$ cat src/rtl/six_bit_accumulator_if.sv
// Operand-in / result-out handshake bundle for six_bit_accumulator.
interface six_bit_accumulator_if;
    logic       in_valid;
    logic       in_ready;
    logic [5:0] in_data;
    logic       out_valid;
    logic       out_ready;
    logic [5:0] sum;
    logic [2:0] ovf_cnt;

    modport master (
        output in_valid, in_data, out_ready,
        input  in_ready, out_valid, sum, ovf_cnt
    );

    modport slave (
        input  in_valid, in_data, out_ready,
        output in_ready, out_valid, sum, ovf_cnt
    );
endinterface

$ cat src/rtl/six_bit_accumulator.sv
// Sums NUM_OPS 6-bit operands per result and counts carry-outs (saturating at 7).
// Optional feature: SIX_BIT_ACC_SATURATE_EN pins acc at 6'h3F after any carry-out.
module six_bit_adder (
    input  logic [5:0] a,
    input  logic [5:0] b,
    input  logic       cin,
    output logic [5:0] s,
    output logic       cout
);
    assign {cout, s} = 7'(a) + 7'(b) + 7'(cin);
endmodule

module six_bit_accumulator #(
    parameter int unsigned NUM_OPS = 4
) (
    input  logic                  clk,
    input  logic                  rst,
    six_bit_accumulator_if.slave  bus
);
    localparam int unsigned DATA_W = 6;
    localparam int unsigned CNT_W  = 3;
    localparam int unsigned OVF_W  = 3;
    localparam logic [CNT_W-1:0] LAST_OP = CNT_W'(NUM_OPS - 1);
    localparam logic [OVF_W-1:0] OVF_MAX = '1;

    typedef enum logic {ACC, HOLD} state_t;

    state_t              state_q, state_d;
    logic [DATA_W-1:0]   acc_q, acc_d;
    logic [CNT_W-1:0]    op_cnt_q, op_cnt_d;
    logic [OVF_W-1:0]    ovf_cnt_q, ovf_cnt_d;
    logic                in_ready_q, in_ready_d;
    logic                out_valid_q, out_valid_d;

    logic [DATA_W-1:0]   add_sum;
    logic                add_carry;

    six_bit_adder u_adder (
        .a    (acc_q),
        .b    (bus.in_data),
        .cin  (1'b0),
        .s    (add_sum),
        .cout (add_carry)
    );

    // State register; reset wins over any transfer or consume on the same edge.
    always_ff @(posedge clk) begin
        if (rst) begin
            state_q     <= ACC;
            acc_q       <= '0;
            op_cnt_q    <= '0;
            ovf_cnt_q   <= '0;
            in_ready_q  <= 1'b1;
            out_valid_q <= 1'b0;
        end else begin
            state_q     <= state_d;
            acc_q       <= acc_d;
            op_cnt_q    <= op_cnt_d;
            ovf_cnt_q   <= ovf_cnt_d;
            in_ready_q  <= in_ready_d;
            out_valid_q <= out_valid_d;
        end
    end

    // Next-state: accumulate in ACC, present and wait for consumer in HOLD.
    always_comb begin
        state_d     = state_q;
        acc_d       = acc_q;
        op_cnt_d    = op_cnt_q;
        ovf_cnt_d   = ovf_cnt_q;
        in_ready_d  = in_ready_q;
        out_valid_d = out_valid_q;

        unique case (state_q)
            ACC: begin
                if (bus.in_valid) begin
`ifdef SIX_BIT_ACC_SATURATE_EN
                    acc_d = add_carry ? DATA_W'(6'h3F) : add_sum;
`else
                    acc_d = add_sum;
`endif
                    op_cnt_d  = op_cnt_q + CNT_W'(1);
                    ovf_cnt_d = (add_carry && (ovf_cnt_q != OVF_MAX))
                                ? ovf_cnt_q + OVF_W'(1) : ovf_cnt_q;
                    if (op_cnt_q == LAST_OP) begin
                        state_d     = HOLD;
                        in_ready_d  = 1'b0;
                        out_valid_d = 1'b1;
                    end
                end
            end
            HOLD: begin
                if (bus.out_ready) begin
                    state_d     = ACC;
                    acc_d       = '0;
                    op_cnt_d    = '0;
                    ovf_cnt_d   = '0;
                    in_ready_d  = 1'b1;
                    out_valid_d = 1'b0;
                end
            end
            default: ;
        endcase
    end

    assign bus.in_ready  = in_ready_q;
    assign bus.out_valid = out_valid_q;
    assign bus.sum       = acc_q;
    assign bus.ovf_cnt   = ovf_cnt_q;
endmodule

$ cat src/flat_wrapper.sv
// flat-port wrapper written by rule: the top's interface ports become plain ports
module six_bit_accumulator_flat 
#(
    parameter int unsigned NUM_OPS = 4
)
  (clk, rst, bus_in_valid, bus_in_data, bus_out_ready, bus_in_ready, bus_out_valid, bus_sum, bus_ovf_cnt);
  six_bit_accumulator_if bus_i ();
  input  logic clk;
  input  logic rst;
  input wire logic [$bits(bus_i.in_valid)-1:0] bus_in_valid;
  input wire logic [$bits(bus_i.in_data)-1:0] bus_in_data;
  input wire logic [$bits(bus_i.out_ready)-1:0] bus_out_ready;
  output wire logic [$bits(bus_i.in_ready)-1:0] bus_in_ready;
  output wire logic [$bits(bus_i.out_valid)-1:0] bus_out_valid;
  output wire logic [$bits(bus_i.sum)-1:0] bus_sum;
  output wire logic [$bits(bus_i.ovf_cnt)-1:0] bus_ovf_cnt;
  assign bus_i.in_valid = bus_in_valid;
  assign bus_i.in_data = bus_in_data;
  assign bus_i.out_ready = bus_out_ready;
  assign bus_in_ready = bus_i.in_ready;
  assign bus_out_valid = bus_i.out_valid;
  assign bus_sum = bus_i.sum;
  assign bus_ovf_cnt = bus_i.ovf_cnt;
  six_bit_accumulator #(.NUM_OPS(NUM_OPS)) u_core (.clk(clk), .rst(rst), .bus(bus_i));
endmodule
$ cat config.mk
export PLATFORM = ihp-sg13g2
export DESIGN_NAME = six_bit_accumulator_flat
export DESIGN_NICKNAME = d
export VERILOG_FILES = /design/src/rtl/six_bit_accumulator_if.sv /design/src/rtl/six_bit_accumulator.sv /design/src/flat_wrapper.sv
export SDC_FILE = /design/constraint.sdc
export NUM_CORES = 1
export LEC_CHECK = 0
export ABC_AREA = 0
export BUFFER_PORTS_ARGS = -buffer_cell sg13g2_buf_1
export CAP_MARGIN = 20
export CORE_ASPECT_RATIO = 0.8
export CORE_MARGIN = 22
export CORE_UTILIZATION = 35
export DETAILED_ROUTE_END_ITERATION = 6
export SYNTH_ARGS = -nofsm -noshare
export SYNTH_HDL_FRONTEND = slang
export SYNTH_HIERARCHICAL = 1
export SYNTH_SLANG_ARGS = --single-unit
$ cat constraint.sdc
create_clock -name clk -period 1.2 [get_ports clk]
set_input_delay 0.24 -clock clk [delete_from_list [all_inputs] [get_ports clk]]
set_output_delay 0.24 -clock clk [all_outputs]
set_load 0.02 [all_outputs]
==> results of run 1 <==
through the flow:
step           hold WS (ps)  power [mW]
2_1_floorplan         292.7      0.9861
3_3_place_gp          290.6       1.074
3_5_place_dp          291.7       1.086
4_1_cts               302.4       1.396
5_1_grt               329.1       1.476
6_report              303.8       1.400
synthesized netlist by cell type, drive strengths merged:
| master | count |
|---|---|
| a21o | 3 |
| a21oi | 12 |
| a221oi | 1 |
| a22oi | 3 |
| and2 | 2 |
| and3 | 1 |
| buf | 4 |
| dfrbpq | 15 |
| inv | 3 |
| mux2 | 5 |
| nand2 | 9 |
| nand2b | 7 |
| nand3 | 5 |
| nand3b | 9 |
| nand4 | 3 |
| nor2 | 5 |
| nor2b | 4 |
| nor3 | 3 |
| nor4 | 1 |
| o21ai | 11 |
| or2 | 1 |
| or3 | 2 |
| tiehi | 1 |
| tielo | 1 |
| xnor2 | 9 |
| xor2 | 6 |
report_power, final:
group	internal (mW)	switching [mW]	total [mW]
combinational	0.167	0.175	0.342
clock	0.174	0.128	0.302
sequential	0.729	0.0274	0.756
total	1.07	0.330	1.40
repair_timing:
action                                  CTS  global route
setup buffers                             3             8
endpoints found under the setup margin    2             6
pin swaps                                 2            11
gates resized for setup                   0             6
worst max path at each step:
stage | start | to | slack (ps) | cells after the start
2_1_floorplan | u_core/bus.sum[0] | u_core/bus.ovf_cnt[1] | -50 | 9
3_3_place_gp | bus_in_data[0] | u_core/bus.ovf_cnt[1] | -170 | 10
3_5_place_dp | bus_in_data[0] | u_core/bus.ovf_cnt[1] | -230 | 10
4_1_cts | u_core/bus.sum[0] | u_core/bus.ovf_cnt[1] | -40 | 10
5_1_grt | u_core/bus.sum[0] | u_core/bus.ovf_cnt[0] | -150 | 10
6_report | u_core/bus.sum[0] | u_core/bus.ovf_cnt[1] | -80 | 10
flip-flops by register name, summed over array words and instances (netlist names):
| name | count |
|---|---|
| u_core/bus.sum | 6 |
| u_core/bus.ovf_cnt | 3 |
| u_core/op_cnt_q | 3 |
| u_core/bus.in_ready | 1 |
| u_core/bus.out_valid | 1 |
| u_core/state_q | 1 |
cell type report:
type,instances,area [um2]
flip-flops and latches,15,742.1
fillers,342,2859
repair buffers,50,375.6
multi-input cells,102,1143
clock buffers,7,87.09
tie cells,19,137.9
inverters,3,16.33
clock inverters,1,5.443
worst max-delay path, cell delays in order (launching register included):
cell      delay (ps)
dfrbpq_2         200
a21oi_2           50
or3_2            190
nand4_1           80
nand4_1          120
nand3_1           90
nand3b_1          90
buf_4            100
nor4_2           100
o21ai_1           80
a21oi_1           70
metal layers:
metal / global-route usage / up-vias
Metal3: 0.05480 / 25
Metal5: 0 / -
Metal1: - / 578
Metal2: 0.1191 / 462
Metal4: 0 / 0
cell families (layout without fill, tap and decap cells):
group / count (synthesis) / count (layout)
multiplexers: 5 / 5
XOR/XNOR: 15 / 15
other: 2 / 19
buffers and inverters: 7 / 61
flip-flops: 15 / 15
AND/OR/NAND/NOR: 52 / 52
AO/OA/AOI/OAI: 30 / 30
==> reports/results.txt, run 1 <==
# diodes: 0
post-synthesis mux area share: 0.05074
die height: 111.1 um
num tapcells: 0
Compound-Gate Fraction of Synth Area: 0.1522
drt wl/cell: 19.96 um
max-slew violations: 0
Tmin final: 1284 ps
pin count of the biggest net entering global routing: 9
RePlAce Congestion: 0.4709
most frequent cells in the layout: 48 x buf_1, 15 x tiehi, 11 x o21ai_1, 11 x dfrbpq_1, 10 x a21oi_1
maxcap violations: 0
Initial Utilization: 0.3665
Routed Metal3 length: 1.457 mm
PwrDens: 558.3 mW/mm2
Yosys top cell by area: dfrbpq_1
drt total wl: 3.933 mm
Worst R2R End: u_core/bus.ovf_cnt[1]
Hold Crit Endpoint: u_core/bus.ovf_cnt[2]
clock latency on the worst-skew pair: 180 ps
Simple-Gate Fraction of Synth Area: 0.2611
Syn Area/Cell: 15.61 um2
Initial DRT Pass Iterations: 4
crit path max fanout: 4
synthesized flop and latch total: 15
Cell Area, Synth: 0.001967 mm2
XOR/XNOR Fraction of Synth Area: 0.1107
post-route antenna net violation count: 0
wire length on Metal2: 2.326 mm
non-filler cells, final: 197
routed via count: 1065
htree depth: 2
CTS clk-pin slew, worst paths: 40 ps
Synth top area share: 0.3736
crit path capture type: flip-flop
share of layout cells above drive strength 1: 0.1218
num rows: 17
hold_buf cts: 0
Nets: 206
Synth area leaders: dfrbpq_1 37%, xnor2_1 6.6%, nand3b_1 5.8%, mux2_2 5.1%, a21oi_1 5.1%
DIE WIDTH: 127.8 um
GRT overflow: 0
Seq/Total Area, Yosys: 0.3736
R2R depth: 10
Worst EP arrival: 1340 ps
most common cell after layout, fill and taps aside: buf_1
largest family of logic cells by synthesized area: simple AND/OR/NAND/NOR gates
CP Class: flip-flop to flip-flop
Max transition margin: 0.9273
min-delay src: u_core/bus.ovf_cnt[2]
clock sink total: 15
CP required: 1260 ps
reg2reg start: u_core/bus.sum[0]
critical path launch point type: flip-flop
RSZ-0062 raised after global routing: yes
Total GRT Usage: 0.04154
Tcrit/Tclk final: 1.070
placed cells: 184
Worst R2R Setup Slack: -80 ps
distinct cell type count after synthesis: 31
Yosys warnings: 5
vias in the first global route: 1095
PortBufs: 20
violated checks: negative setup slack
Layout area overhead: 27.49%
DRC viols: 0
final worst setup slack: -84.15 ps
status: finished with violations
top layer reached by signal wires: Metal4
Final Skew: 1.450 ps
CTS Buf Count: 5
Die ar.: 0.01419 mm2
DR WL Metal4: 149 um
worst hold path class: flip-flop to flip-flop
final hold violation count: 0
CTS tree: done
clock buffer depth: 2
peak supply drop: 0.005235 V
initial DRC count: 42
Placement Setup Slack: -230.2 ps
root buf cell: buf_4
first-pass GRT wire length: 6.616 mm
Leak: 187.4 nW
initial antenna violation count: 0
Post-DP HPWL: 3.085 mm
placed instance area: 0.002351 mm2
Ports: 21
Worst Hold Depth: 2
# setup viols final: 2
final std cell area, no fill: 0.002508 mm2
vias per std cell: 5.406
setup_tns: -138.0 ps
Mapped Cells: 126
Tightest Pin Transition: 182.4 ps
max-fanout violation count: 0
Final Util: 0.4672
fmax: 0.7787 GHz
total core area: 0.005367 mm2
Note: power is estimated with default switching activity, not from simulation.
==> inputs of run 2 (changes only) <==
CORE_AREA = 22 22 85 88   (was not set)
CORE_ASPECT_RATIO = not set   (was 0.8)
CORE_MARGIN = not set   (was 22)
CORE_UTILIZATION = not set   (was 35)
CTS_BUF_LIST = sg13g2_buf_8   (was not set)
DIE_AREA = 0 0 107 110   (was not set)
PLACE_DENSITY = 0.76   (was not set)
==> run 2 against run 1 <==
- global-route usage rose by 1.2 points
- critical path depth is the same
- clock power grew 54%
- non-clock buffer count is 1 lower
- first-iteration DRC count grew 69%
- wire length up 7.3%
- combinational power grew 6.7%
- critical path type unchanged
- critical endpoint is now u_core/bus.sum[3]
- flip-flop and latch count stayed put
- the run still ends with negative setup slack unresolved
- via count increased by 4.0%
==> reports/results.txt, run 2 (synthesis gave the netlist of run 1 again) <==
status: finished with violations
violated checks: negative setup slack
clock sink total: 15
Logic pwr share: 0.230
Final Skew: 3.878 ps
Slowest Stage Delay on Critical Path: 190 ps
initial DRC count: 71
Int Power: 1.222 mW
worst hold path class: flip-flop to flip-flop
final worst setup slack: -73.74 ps
crit path max fanout: 4
critical path launch point type: flip-flop
Tmin final: 1274 ps
num rows: 17
max-fanout violation count: 0
RePlAce Congestion: 0.4707
fmax: 0.7851 GHz
first-pass GRT wire length: 6.840 mm
Ports: 21
maxcap violations: 0
Initial Utilization: 0.4868
Nets: 205
PwrDens: 617.0 mW/mm2
die height: 110 um
final std cell area, no fill: 0.002575 mm2
delay-heaviest family, CP: compound AO/OA/AOI/OAI gates
Layout area overhead: 30.90%
total core area: 0.004041 mm2
worst path cell trace: a21oi_2 -> or3_2 -> buf_1 -> buf_8 -> a21oi_2 -> o21ai_1 -> xnor2_1 -> mux2_2 -> nand2b_1 -> a21oi_1
Tcrit/Tclk final: 1.061
crit path capture type: flip-flop
share of layout cells above drive strength 1: 0.1429
Max transition margin: 0.9261
Initial DRT Pass Iterations: 4
R2R depth: 10
DR WL Metal4: 187 um
clock latency on the worst-skew pair: 140 ps
Net Sw Frac: 0.2309
Final Util: 0.6372
RSZ-0062 raised after global routing: yes
Sw Pwr: 0.3669 mW
drt wl/cell: 21.53 um
PortBufs: 20
most frequent cells in the layout: 42 x buf_1, 15 x tiehi, 11 x o21ai_1, 11 x dfrbpq_1
CTS tree: done
root buf cell: buf_8
wire length on Metal2: 2.511 mm
clock group share of total power: 0.292
DRC viols: 0
Buf/Inv on CP: 2
num tapcells: 0
CP dominant cell by count: a21oi_2
GRT overflow: 0
htree depth: 2
max-slew violations: 0
DIE WIDTH: 107 um
Post-DP HPWL: 3.336 mm
placed instance area: 0.002361 mm2
pin count of the biggest net entering global routing: 9
slowest CP cell: dfrbpq_2
post-route antenna net violation count: 0
Routed Metal3 length: 1.521 mm
# setup viols final: 5
CP Class: flip-flop to flip-flop
Leak: 108.7 nW
final hold violation count: 0
top layer reached by signal wires: Metal4
Tightest Pin Transition: 185.3 ps
Total GRT Usage: 0.05310
routed via count: 1108
Worst EP arrival: 1280 ps
peak supply drop: 0.004967 V
most common cell after layout, fill and taps aside: buf_1
clock buffer depth: 2
CTS clk-pin slew, worst paths: 30 ps
Die ar.: 0.01177 mm2
CP required: 1210 ps
Worst path depth: 10
max FFs per register: 6
hold_buf cts: 0
Worst Hold Depth: 2
initial antenna violation count: 0
# diodes: 0
CTS Buf Count: 5
vias per std cell: 5.653
proportion of power drawn by flip-flops and latches: 0.478
vias in the first global route: 1111
drt total wl: 4.220 mm
setup_tns: -227.5 ps
==> run 2: cell types whose count changed in the layout (fill, tap and decap cells not counted), sizes merged <==
cell / change
buf: -3
inv: +2
==> run 2: per-layer routing <==
layer   track usage  vias up
Metal5            0        -
Metal1            -      576
Metal2       0.1556      494
Metal3      0.06688       38
Metal4            0        0
==> run 2: through the flow <==
| stage | hold slack [ps] | setup WS (ps) | cells | power [mW] |
|---|---|---|---|---|
| after floorplan | 292.7 | -54.76 | 143 | 0.9861 |
| after global placement | 290.0 | -139.2 | 185 | 1.070 |
| after detailed placement | 299.0 | -225.5 | 185 | 1.094 |
| after CTS | 306.6 | -48.01 | 194 | 1.566 |
| after global routing | 318.6 | -168.5 | 196 | 1.653 |
| final | 302.5 | -73.74 | 196 | 1.589 |
==> run 2: timing repair <==
item,CTS,global route
setup endpoints to repair,3,6
cloned,0,0
setup buffers,1,3
pin swaps,8,7
gates resized for setup,1,11
==> run 2: cell type report <==
cell class / count / area [um2]
Clock buffer: 5 / 117.9
Clock inverter: 3 / 16.33
Fill cell: 200 / 1466
Inverter: 3 / 16.33
Multi-Input combinational cell: 102 / 1147
Sequential cell: 15 / 742.1
Tie cell: 19 / 137.9
Timing Repair Buffer: 49 / 397.4
==> run 2: worst paths after layout <==
| path | from | slack [ps] | endpoint |
|---|---|---|---|
| setup reg to reg | u_core/bus.sum[0] | -70 | u_core/bus.sum[3] |
| hold / removal | u_core/bus.out_valid | 300 | u_core/bus.out_valid |
| setup / recovery | u_core/bus.sum[0] | -70 | u_core/bus.sum[3] |
| hold reg to reg | u_core/bus.out_valid | 300 | u_core/bus.out_valid |
==> run 2: power groups by stage <==
stage               Sequential (mW)  Clock, mW  Combinational (mW)
global placement              0.759          0               0.311
finish                        0.760      0.464               0.365
floorplan                     0.785          0               0.201
detailed placement            0.761          0               0.333
CTS                           0.756      0.472               0.337
global route                  0.764      0.488               0.400
==> run 2: worst reg2reg max path: stages (launching register included) <==
cell and delay, ps:
dfrbpq_2 190, a21oi_2 50, or3_2 180, buf_1 90, buf_8 80, a21oi_2 70, o21ai_1 100, xnor2_1 130
mux2_2 130, nand2b_1 50, a21oi_1 60
==> inputs of run 3 (changes only) <==
SKIP_LAST_GASP = 1   (was not set)
==> run 3 against run 2 <==
- critical path type unchanged
- clock power up 1%
- first-iteration DRC count down 8.5%
- largest cell class unchanged
- the flow still finishes with violations (negative setup slack)
- hold slack worse by 0.74 ps
==> reports/results.txt, run 3 (synthesis gave the netlist of run 1 again) <==
Tcrit/Tclk final: 1.068
Post-DP HPWL: 3.336 mm
RePlAce Congestion: 0.4707
Routed Metal3 length: 1.521 mm
CP required: 1220 ps
Int Power: 1.218 mW
CTS tree: done
worst hold path class: flip-flop to flip-flop
initial antenna violation count: 0
first-pass GRT wire length: 6.840 mm
routed via count: 1115
clock group share of total power: 0.296
Die ar.: 0.01177 mm2
CTS clk-pin slew, worst paths: 30 ps
Ports: 21
max-slew violations: 0
pin count of the biggest net entering global routing: 9
Setup crit start: u_core/bus.sum[2]
wire length on Metal2: 2.435 mm
Max transition margin: 0.9150
final std cell area, no fill: 0.002555 mm2
Final Skew: 4.931 ps
num rows: 17
num tapcells: 0
root buf cell: buf_8
die height: 110 um
Total GRT Usage: 0.05310
initial DRC count: 65
Sw Pwr: 0.3696 mW
crit path capture: u_core/bus.ovf_cnt[0]
Worst R2R Setup Slack: -80 ps
clock buffer depth: 2
total core area: 0.004041 mm2
clock sink total: 15
Layout area overhead: 29.89%
Net Sw Frac: 0.2328
Placement Setup Slack: -225.5 ps
PortBufs: 20
violated checks: negative setup slack
maxcap violations: 0
Metal2 GRT Util: 0.1556
Initial DRT Pass Iterations: 4
Metal3 usage: 0.06688
most frequent cells in the layout: 42 x buf_1, 15 x tiehi, 11 x o21ai_1, 11 x dfrbpq_1, 10 x a21oi_1
Worst EP arrival: 1310 ps
busiest grt layer: Metal2
crit path capture type: flip-flop
PwrDens: 621.3 mW/mm2
max FFs per register: 6
share of layout cells above drive strength 1: 0.1282
critical path launch point type: flip-flop
crit path max fanout: 5
CP Class: flip-flop to flip-flop
clock latency on the worst-skew pair: 140 ps
Initial Utilization: 0.4868
fmax: 0.7803 GHz
Final Util: 0.6322
final worst setup slack: -81.49 ps
Logic pwr share: 0.225
status: finished with violations
# diodes: 0
DRC viols: 0
hold slack: 301.7 ps
Tightest Pin Transition: 213.1 ps
htree depth: 2
most common cell after layout, fill and taps aside: buf_1
DIE WIDTH: 107 um
post-route antenna net violation count: 0
vias per std cell: 5.718
Tmin final: 1281 ps
reg2reg start: u_core/bus.sum[2]
RSZ-0062 raised after global routing: yes
R2R depth: 8
Worst R2R End: u_core/bus.ovf_cnt[0]
placed instance area: 0.002361 mm2
Final Power: 1.587 mW
max-fanout violation count: 0
GRT overflow: 0
Nets: 204
drt total wl: 4.192 mm
# setup viols final: 4
final hold violation count: 0
grt Metal4 use: 0
vias in the first global route: 1111
hold_buf cts: 0
drt wl/cell: 21.50 um
CTS Buf Count: 5
DR WL Metal4: 236 um
peak supply drop: 0.004970 V
proportion of power drawn by flip-flops and latches: 0.479
Leak: 109.5 nW
## run 3: changes by cell type in the layout (fill, tap and decap cells not counted)
cell,before,now
a21oi_1,8,10
buf_2,5,4
a21oi_2,4,2
## run 3: area by class of cell
| cell class | count | area [um2] |
|---|---|---|
| fill | 202 | 1486 |
| multi-input combinational | 102 | 1136 |
| sequential | 15 | 742.1 |
| timing repair buffer | 48 | 388.3 |
| tie | 19 | 137.9 |
| clock buffer | 5 | 117.9 |
| clock inverter | 3 | 16.33 |
| inverter | 3 | 16.33 |
## run 3: timing repair
item                                    in CTS  in global routing
setup buffers                                1                  3
gates resized for setup                      1                  8
pin swaps                                    7                  6
hold endpoints to repair                     0                  0
endpoints found under the setup margin       3                  6
## run 3: worst min path at each step
stage | startpoint | end | slack (ps) | depth (start not counted)
floorplan | rst | u_core/bus.out_valid | 290 | 1
global placement | u_core/bus.out_valid | u_core/bus.out_valid | 290 | 2
detailed placement | u_core/bus.out_valid | u_core/bus.out_valid | 300 | 2
CTS | u_core/bus.out_valid | u_core/bus.out_valid | 310 | 2
global route | u_core/bus.out_valid | u_core/bus.out_valid | 320 | 2
finish | u_core/bus.out_valid | u_core/bus.out_valid | 300 | 2
## run 3: stage by stage
stage          instances  setup TNS (ps)
3_5_place_dp         185          -919.4
3_3_place_gp         185          -510.6
2_1_floorplan        143          -87.45
4_1_cts              194          -124.4
6_report             195          -242.8
5_1_grt              195          -774.1
## run 3: metal layers
metal,part of all wire,up-vias
Metal3,0.36,35
Metal1,-,576
Metal2,0.58,504
Metal4,0.056,0
Metal5,0,-
## run 3: critical path, cell delays in order (launching register included)
cell	delay [ps]
dfrbpq_2	210
o21ai_1	90
a22oi_1	190
nand4_1	140
nand3_1	80
nand3b_1	150
buf_2	120
nor3_1	90
a21o_1	90
## run 3: power groups by stage
| stage | Clock, mW | Combinational (mW) | Sequential (mW) |
|---|---|---|---|
| finish | 0.470 | 0.358 | 0.760 |
| global route | 0.494 | 0.393 | 0.764 |
| CTS | 0.472 | 0.337 | 0.756 |
| detailed placement | 0 | 0.333 | 0.761 |
| global placement | 0 | 0.311 | 0.759 |
| floorplan | 0 | 0.201 | 0.785 |
